### src/rtl/pipe_pkg.sv
// Shared definitions for the pipeline sequencer: next-PC select codes,
// the "operand unused" Tuse marker, FSM state encoding and the per-source
// Tuse/Tnew hazard test used by pipe_ctrl.
package pipe_pkg;

    localparam logic [1:0] PC_SEL_SEQ     = 2'd0;
    localparam logic [1:0] PC_SEL_HANDLER = 2'd1;
    localparam logic [1:0] PC_SEL_EPC     = 2'd2;

    // A Tuse of 3 can never be exceeded by a 2-bit Tnew, so unused operands
    // fall out of the hazard test without a special case.
    localparam logic [1:0] TUSE_NONE = 2'd3;

    typedef enum logic {
        ST_RUN   = 1'b0,
        ST_FLUSH = 1'b1
    } state_e;

    // True when the D-stage source 'rs' is produced by an older instruction
    // in E or M whose result will not be forwardable by the time D needs it.
    function automatic logic src_hazard(
        input logic [4:0] rs,
        input logic [1:0] tuse,
        input logic       e_wreg,
        input logic [4:0] e_waddr,
        input logic [1:0] e_tnew,
        input logic       m_wreg,
        input logic [4:0] m_waddr,
        input logic [1:0] m_tnew
    );
        logic e_hit;
        logic m_hit;
        e_hit = e_wreg & (e_waddr == rs) & (e_tnew > tuse);
        m_hit = m_wreg & (m_waddr == rs) & (m_tnew > tuse);
        return (rs != 5'd0) & (e_hit | m_hit);
    endfunction

endpackage

### src/rtl/pipe_ctrl_md_timer.sv
// md_timer: down-counter modelling the busy window of the multi-cycle
// mult/div unit. Loads the unit latency on an accepted issue, counts down to
// zero, and can be cleared when an exception squashes the operation.
module md_timer #(
    parameter int MUL_LAT = 5,
    parameter int DIV_LAT = 10,
    parameter int CNT_W   = 4
) (
    input  logic             clk,
    input  logic             rst_n,
    input  logic             load_i,
    input  logic             is_div_i,
    input  logic             clear_i,
    output logic             busy_o,
    output logic [CNT_W-1:0] cnt_o
);

    localparam logic [CNT_W-1:0] MUL_CNT = CNT_W'(MUL_LAT);
    localparam logic [CNT_W-1:0] DIV_CNT = CNT_W'(DIV_LAT);

    logic [CNT_W-1:0] cnt_q;
    logic [CNT_W-1:0] cnt_d;

    // Next count: clear wins, then a load into an idle unit, else count down.
    // An issue while already busy is ignored.
    always_comb begin
        cnt_d = cnt_q;
        if (clear_i) begin
            cnt_d = '0;
        end else if (load_i && (cnt_q == '0)) begin
            cnt_d = is_div_i ? DIV_CNT : MUL_CNT;
        end else if (cnt_q != '0) begin
            cnt_d = cnt_q - 1'b1;
        end
    end

    // Counter register; reset leaves the unit idle.
    always_ff @(posedge clk or negedge rst_n) begin
        if (!rst_n) begin
            cnt_q <= '0;
        end else begin
            cnt_q <= cnt_d;
        end
    end

    assign busy_o = (cnt_q != '0);
    assign cnt_o  = cnt_q;

endmodule

### src/rtl/pipe_ctrl.sv
// pipe_ctrl: central sequencer for the F/D, D/E, E/M and M/W pipeline
// registers. Produces enables/clears and the next-PC select from the
// Tuse/Tnew data-hazard test, the mult/div busy timer and a two-state
// RUN/FLUSH machine that squashes the pipe on exceptions and eret.
// Optional macro PIPE_CTRL_PERF_EN adds stall_cycles / flush_count outputs.
module pipe_ctrl
    import pipe_pkg::*;
#(
    parameter int MUL_LAT = 5,
    parameter int DIV_LAT = 10,
    parameter int CNT_W   = 4
) (
    input  logic             clk,
    input  logic             rst_n,
    input  logic [4:0]       d_rs,
    input  logic [4:0]       d_rt,
    input  logic [1:0]       d_tuse_rs,
    input  logic [1:0]       d_tuse_rt,
    input  logic [4:0]       e_waddr,
    input  logic [4:0]       m_waddr,
    input  logic             e_wreg,
    input  logic             m_wreg,
    input  logic [1:0]       e_tnew,
    input  logic [1:0]       m_tnew,
    input  logic             d_is_md,
    input  logic             md_start,
    input  logic             md_is_div,
    input  logic             exc_req,
    input  logic             eret_req,
    output logic             en_pc,
    output logic             en_fd,
    output logic             en_de,
    output logic             en_em,
    output logic             en_mw,
    output logic             clr_fd,
    output logic             clr_de,
    output logic             clr_em,
    output logic [1:0]       pc_sel,
    output logic             md_busy,
`ifdef PIPE_CTRL_PERF_EN
    output logic [31:0]      stall_cycles,
    output logic [31:0]      flush_count,
`endif
    output logic             dbg_state,
    output logic [CNT_W-1:0] dbg_md_cnt
);

    state_e state_q;
    state_e state_d;

    logic run;
    logic stall_rs;
    logic stall_rt;
    logic md_stall;
    logic stall;
    logic md_clear;
    logic md_load;

    assign run = (state_q == ST_RUN);

    // Data hazards: D reads a register an older instruction has not yet
    // produced in forwardable form. Register 0 is excluded inside src_hazard.
    assign stall_rs = src_hazard(d_rs, d_tuse_rs, e_wreg, e_waddr, e_tnew,
                                 m_wreg, m_waddr, m_tnew);
    assign stall_rt = src_hazard(d_rt, d_tuse_rt, e_wreg, e_waddr, e_tnew,
                                 m_wreg, m_waddr, m_tnew);

    // A HI/LO consumer in D waits while the unit is busy or being issued.
    assign md_stall = d_is_md & (md_busy | md_start);
    assign stall    = stall_rs | stall_rt | md_stall;

    // Only a committed exception kills an in-flight mult/div; eret does not.
    assign md_clear = run & exc_req;
    assign md_load  = run & md_start;

    md_timer #(
        .MUL_LAT (MUL_LAT),
        .DIV_LAT (DIV_LAT),
        .CNT_W   (CNT_W)
    ) u_md_timer (
        .clk      (clk),
        .rst_n    (rst_n),
        .load_i   (md_load),
        .is_div_i (md_is_div),
        .clear_i  (md_clear),
        .busy_o   (md_busy),
        .cnt_o    (dbg_md_cnt)
    );

    // State register.
    always_ff @(posedge clk or negedge rst_n) begin
        if (!rst_n) begin
            state_q <= ST_RUN;
        end else begin
            state_q <= state_d;
        end
    end

    // Next state and pipeline controls. Priority in RUN:
    // exception > eret > hazard stall > normal flow. FLUSH is a single
    // recovery cycle in which requests and hazards are not looked at.
    always_comb begin
        state_d = state_q;
        en_pc   = 1'b1;
        en_fd   = 1'b1;
        en_de   = 1'b1;
        en_em   = 1'b1;
        en_mw   = 1'b1;
        clr_fd  = 1'b0;
        clr_de  = 1'b0;
        clr_em  = 1'b0;
        pc_sel  = PC_SEL_SEQ;
        if (!rst_n) begin
            // Hold every stage with bubbles while reset is asserted.
            en_pc  = 1'b0;
            en_fd  = 1'b0;
            en_de  = 1'b0;
            en_em  = 1'b0;
            en_mw  = 1'b0;
            clr_fd = 1'b1;
            clr_de = 1'b1;
            clr_em = 1'b1;
        end else begin
            unique case (state_q)
                ST_RUN: begin
                    if (exc_req) begin
                        pc_sel  = PC_SEL_HANDLER;
                        clr_fd  = 1'b1;
                        clr_de  = 1'b1;
                        clr_em  = 1'b1;
                        state_d = ST_FLUSH;
                    end else if (eret_req) begin
                        pc_sel  = PC_SEL_EPC;
                        clr_fd  = 1'b1;
                        clr_de  = 1'b1;
                        clr_em  = 1'b1;
                        state_d = ST_FLUSH;
                    end else if (stall) begin
                        // Freeze PC and F/D, push a bubble into D/E.
                        en_pc  = 1'b0;
                        en_fd  = 1'b0;
                        clr_de = 1'b1;
                    end
                end
                ST_FLUSH: begin
                    state_d = ST_RUN;
                end
                default: begin
                    state_d = ST_RUN;
                end
            endcase
        end
    end

    assign dbg_state = state_q;

`ifdef PIPE_CTRL_PERF_EN
    logic [31:0] stall_cnt_q;
    logic [31:0] flush_cnt_q;
    logic [31:0] stall_cnt_d;
    logic [31:0] flush_cnt_d;

    // Performance counters: stalled RUN cycles and RUN->FLUSH entries.
    always_comb begin
        stall_cnt_d = stall_cnt_q;
        flush_cnt_d = flush_cnt_q;
        if (run && (exc_req || eret_req)) begin
            flush_cnt_d = flush_cnt_q + 32'd1;
        end else if (run && stall) begin
            stall_cnt_d = stall_cnt_q + 32'd1;
        end
    end

    // Counter registers; they wrap naturally at 2^32.
    always_ff @(posedge clk or negedge rst_n) begin
        if (!rst_n) begin
            stall_cnt_q <= '0;
            flush_cnt_q <= '0;
        end else begin
            stall_cnt_q <= stall_cnt_d;
            flush_cnt_q <= flush_cnt_d;
        end
    end

    assign stall_cycles = stall_cnt_q;
    assign flush_count  = flush_cnt_q;
`endif

endmodule

### config.mk
export PLATFORM = asap7
export DESIGN_NAME = pipe_ctrl
export DESIGN_NICKNAME = d
export VERILOG_FILES = /design/src/rtl/pipe_pkg.sv /design/src/rtl/pipe_ctrl_md_timer.sv /design/src/rtl/pipe_ctrl.sv
export SDC_FILE = /design/constraint.sdc
export NUM_CORES = 1
export LEC_CHECK = 0
export ABC_AREA = 1
export BUFFER_PORTS_ARGS = -buffer_cell BUFx4_ASAP7_75t_R
export CAP_MARGIN = 20
export CORE_AREA = 1 1 7.9 8.1
export CORNER = TC
export DETAILED_ROUTE_END_ITERATION = 10
export DIE_AREA = 0 0 8.9 9.1
export GPL_ROUTABILITY_DRIVEN = 0
export PLACE_DENSITY = 0.67
export REMOVE_ABC_BUFFERS = 1
export SYNTH_ARGS = -nofsm -noshare
export SYNTH_HDL_FRONTEND = slang
export SYNTH_HIERARCHICAL = 1
export SYNTH_MINIMUM_KEEP_SIZE = 0
export SYNTH_SLANG_ARGS = --single-unit
### constraint.sdc
# times in ps, capacitances in fF
create_clock -name clk -period 330 [get_ports clk]
set_input_delay 82.5 -clock clk [delete_from_list [all_inputs] [get_ports clk]]
set_output_delay 82.5 -clock clk [all_outputs]
set_load 2 [all_outputs]
# After elaboration in Yosys (flattened, before gate mapping)
# Cells that the tools add are included.
# op_classes
n_bitwise	19
eq_ne	4
shifts	0
n_addsub	1
n_mux	24
n_div	0
n_lt_le_gt_ge	4
reduce_logical	6
n_mul	0
# ops
cell	n
$eq 5x5->1	4
$mux 4	4
$mux 1	15
$and 1x1->1	13
$reduce_bool 5->1	2
$gt 2x2->1	4
$mux 2	4
$or 1x1->1	5
$logic_not 4->1	1
$reduce_bool 4->1	1
$sub 4x1->4 const B	1
$reduce_bool 3->1	1
$pmux 1 s2	1
$logic_and 1x1->1	1
$not 1->1	1
# word_totals
mem_count	0
register_bits	5
word_cells	60
input_bits	37
romBits	0
output_inout_bits	16
ram_bits	0
latchBits	0

# Longest topological paths before layout
# logic_depth
word_depth	12
ltp_mapped	10
depth_no_buf	9

# Modules after synthesis
# The synthesis kept the hierarchy.
# by_module_without_submodules
mod	cells_per_inst	seq_area_each_um2	area_each_um2	n_inst
pipe_ctrl	93	0.379	9.842	1
md_timer	30	1.516	4.010	1

# Least setup slack after synthesis
# No wires, ideal clock.
# synth_timing
path_kind	in2out
from	input d_tuse_rt[1]
to	output en_pc
path_buffers	1
t_arrival_ps	230.8
required_ps	247.5
cell_stages	9
setup_slack_ps	16.7
path_cell_list	INVx1 OAI22x1 NOR2x1 NAND2x1 NOR2x1 OAI21x1 AOI21x1 AOI21x1 BUFx2
# synth_between
elab_chain_len	11
elab_cells_between_ends	13
classes_between	order compare: 2; mux: 5; bitwise: 6
# synth_rtl
item	line	source
start, declared	pipe_ctrl.sv:18	input logic [1:0] d_tuse_rt,
$gt 2x2->1, on equally long branches	pipe_pkg.sv:33, pipe_pkg.sv:34	
$and 1x1->1, on equally long branches	pipe_pkg.sv:33, pipe_pkg.sv:34	
$or 1x1->1 *	pipe_pkg.sv:35	return (rs != 5'd0) & (e_hit | m_hit);
$and 1x1->1 *	pipe_pkg.sv:35	
$or 1x1->1 * (2 in series)	pipe_ctrl.sv:70	assign stall = stall_rs | stall_rt | md_stall;
$mux 1 * (5 in series)	n/a	
end, declared	pipe_ctrl.sv:30	output logic en_pc,
# Every way passes the cells marked *; elsewhere a longest branch is shown, timed or not.

# Final worst setup path
# layout_timing
from	input d_rt[0]
to	output en_pc
# layout_between
elab_chain_len	12
elab_cells_between_ends	16
classes_between	eq/ne: 2; mux: 5; bitwise: 8; reduce/logical: 1
# layout_rtl
item	line	source
start, declared	pipe_ctrl.sv:16	input logic [4:0] d_rt,
$eq 5x5->1, on equally long branches	pipe_pkg.sv:33, pipe_pkg.sv:34	
$and 1x1->1, on equally long branches (2 in series)	pipe_pkg.sv:33, pipe_pkg.sv:34	
$or 1x1->1	pipe_pkg.sv:35	
$and 1x1->1 *	pipe_pkg.sv:35	
$or 1x1->1 * (2 in series)	pipe_ctrl.sv:70	
$mux 1 *	pipe_ctrl.sv:138	end else if (stall) begin
$mux 1 *	pipe_ctrl.sv:132	end else if (eret_req) begin
$mux 1 *	pipe_ctrl.sv:126	if (exc_req) begin
$mux 1 *	pipe_ctrl.sv:124	unique case (state_q)
$mux 1 *	pipe_ctrl.sv:113	if (!rst_n) begin
# Marked as above.

==> out/metrics.yaml <==
status:
  status: "complete, no violations"
power:
  ir_worst_vdd_uv: 1800
  power_mw: 0.216
  seqPwrFrac_pct: 14.5
  p_leak_nw: 22.0
  power_switching_mw: 0.0844
  pwr_density_cell_nw_per_um2: 8830
  power_frac_comb_pct: 76.5
  swShare_pct: 39.0
  p_int_mw: 0.132
  clockPowerShare_pct: 9.0
floorplanning:
  placementRows: 26
  die_w_um: 8.90
  core_region_area_um2: 48.1
  die_area_um2: 81.0
  ios: 53
  die_height_um: 9.10
  initial_core_util_pct: 28.8
detailed_routing:
  route.vias.total: 1183
  drtAntennaViolNets: 0
  via_per_inst: 4.95
  wire_per_inst_um: 1.38
  wl_um: 329
  drt_first_iter_violations: 6
  drcViolationCount: 0
  drtPass1Iterations: 2
finish:
  nets: 225
  area_delta_synth_final_pct: 76.7
  num_antenna_cells: 0
  utilization_pct: 50.8
  stdcell_count: 239
  drive_gt1_share_pct: 55.6
critical_path:
  crit_arrival_ps: 243
  end_kind: "primary output"
  max_stage_delay_ps: 35
  critPathRequiredTime_ps: 248
  crit_type: "in -> out"
  crit_chain: "BUFx12f -> XOR2x2 -> NOR2x2 -> NAND2x2 -> NOR2x1 -> OAI21x1 -> AOI21x1 -> AOI21x1 -> BUFx4f"
  crit_fanout: 3
  critPathLaunchType: "primary input"
  cp_common_cell: "AOI21x1"
  cp_slowest_cell: "XOR2x2"
logic_synthesis:
  synth_area_per_cell_um2: 0.113
  netlist_area_um2: 13.9
  seq_area_frac_synth_pct: 13.7
  synth_cells: 123
  synth_ff_type: "DFFASRHQNx1"
  ys_types: 28
  synthArstFlopShare_pct: 100
  yosys_warnings: 33
  ys_ff_latch: 5
cts:
  cts_made_buffers: 3
  cts_tree: "built"
  path_clk_slew_ps: 12
  htreeDepth: 1
  clock_path_buffers: 2
  cts.root.buffer_cell: "BUFx2"
  clock-sinks: 5
  cts_hold_buf: 0
  worstSkewPairLatency_ps: 36
grt:
  grt_max_degree: 14
  grtUsagem2_pct: 10.3
  track_usage_pct: 5.17
  grt_overflow_total: 0
  use_m4_pct: 2.67
  grt_pass1_wl_um: 520
  grtUsagem3_pct: 10.2
  grt_pass1_vias: 1188
  top_usage_layer: "M2"
hold_path:
  min_path_type: "in -> async"
sta:
  hold_viol: 0
  timing.hold.ws_ps: 47.2
  tightest_slew_ps: 62.9
  tns_ps: 0
  setup-violations-final: 0
  grt_setup_unrepaired: "yes"
  skew_ps: 1.41
  max_freq_mhz: 3070
  slew-limit-headroom_pct: 80.3
  post-route-period-util_pct: 98.8
  drv_slew: 0
  min_period_ps: 326
flow_run:
  cap_violations: 0
place:
  hpwl_um: 298
  port_buffers: 52
  placedCellCount: 229
-- final timing paths --
path	from	to	cells after the start	slack (ps)
max in group asynchronous	rst_n	dbg_state	1	269
hold / removal	rst_n	u_md_timer/cnt_o[2]	1	47
setup / recovery	d_rt[0]	en_pc	9	4
setup reg to reg	dbg_state	u_md_timer/cnt_o[3]	5	111
hold reg to reg	u_md_timer/cnt_o[3]	u_md_timer/cnt_o[3]	4	87
min in group clk	md_is_div	u_md_timer/cnt_o[1]	3	86
-- power groups by stage --
stage | sequential (mW) | clock (mW) | combinational (mW)
2_1_floorplan | 0.0351 | 0 | 0.0869
3_3_place_gp | 0.0331 | 0 | 0.139
3_5_place_dp | 0.0331 | 0 | 0.139
4_1_cts | 0.0312 | 0.0194 | 0.149
5_1_grt | 0.0316 | 0.0202 | 0.173
6_report | 0.0313 | 0.0194 | 0.165
-- worst max-delay path, delay by kind of cell --
family / cells / cell delay [ps]
AOI/OAI and AO/OA: 3 / 52
xor gates and xnor gates: 1 / 35
buffers and inverters: 2 / 35
and+or+nand+nor: 3 / 37
-- area by class of cell --
cell class              instances  area, um^2
fillers                       249        23.7
tie cells                       5       0.219
inverters                      23        1.31
well taps                      52        1.52
repair buffers                 62        8.69
clock buffers                   4       0.292
multi-input cells              88        10.6
flip-flops and latches          5        1.90
-- what timing repair did --
item	in CTS	in global routing
setup endpoints to repair	3	3
setup buffers	2	4
resized for setup	46	35
pin swaps	36	39
-- sequential cells by signal (all words and copies together) (netlist names) --
register / count
dbg_state: 1
u_md_timer/cnt_o: 4
-- Yosys cell counts, types with 2 or more instances --
cell         number  area (um^2)
TIEHIx1           2       0.0875
OAI21x1           8        0.933
XNOR2x1           8         1.40
INVx2             3        0.175
INVx1            19        0.831
DFFASRHQNx1       5         1.90
NOR2x1           13         1.14
NAND2x1          15         1.31
AND2x4            2        0.292
AOI21x1           7        0.816
AOI22x1           5        0.729
AND2x2            6        0.525
OR3x1             2        0.175
XOR2x2            7         1.12
BUFx2             5        0.365
OA21x2            3        0.306
OAI22x1           2        0.292
-- placed cells by master (no fill, tap or decap), drive strengths merged --
master,synthesis,routed
OR3,2,2
OAI22,2,2
AND3,1,1
NOR2,13,13
AOI22,5,5
BUF,5,66
AOI211,1,1
DFFASRHQN,5,5
NAND2,16,16
XOR2,8,8
AND4,1,1
NAND3,1,1
INV,23,23
TIEHI,2,5
AND2,8,8
OR5,2,2
OA21,3,3
AOI21,7,7
AO22,1,1
XNOR2,9,9
OAI21,8,8
-- routing by layer --
| metal | wire (um) | up-vias |
|---|---|---|
| M1 | - | 499 |
| M2 | 113 | 596 |
| M3 | 161 | 72 |
| M4 | 37 | 16 |
| M5 | 17 | 0 |
| M6 | 0 | 0 |
| M7 | 0 | - |
-- per-stage QoR --
| step | instance area, um^2 | setup WS (ps) |
|---|---|---|
| 3_5_place_dp | 20.8 | -16.4 |
| 5_1_grt | 24.5 | -3.67 |
| 4_1_cts | 22.3 | -2.76 |
| 3_3_place_gp | 20.8 | -16.3 |
| 6_report | 24.5 | 4.10 |
| 2_1_floorplan | 13.6 | 37.1 |
-- cell families after synthesis --
| logic type | share of synthesized area (%) |
|---|---|
| other cells | 0.632 |
| xor+xnor | 20.6 |
| buf+inv | 10.4 |
| simple gates | 30.2 |
| compound gates | 24.4 |
| flops | 13.7 |
Power figures use the tool's default switching activity.
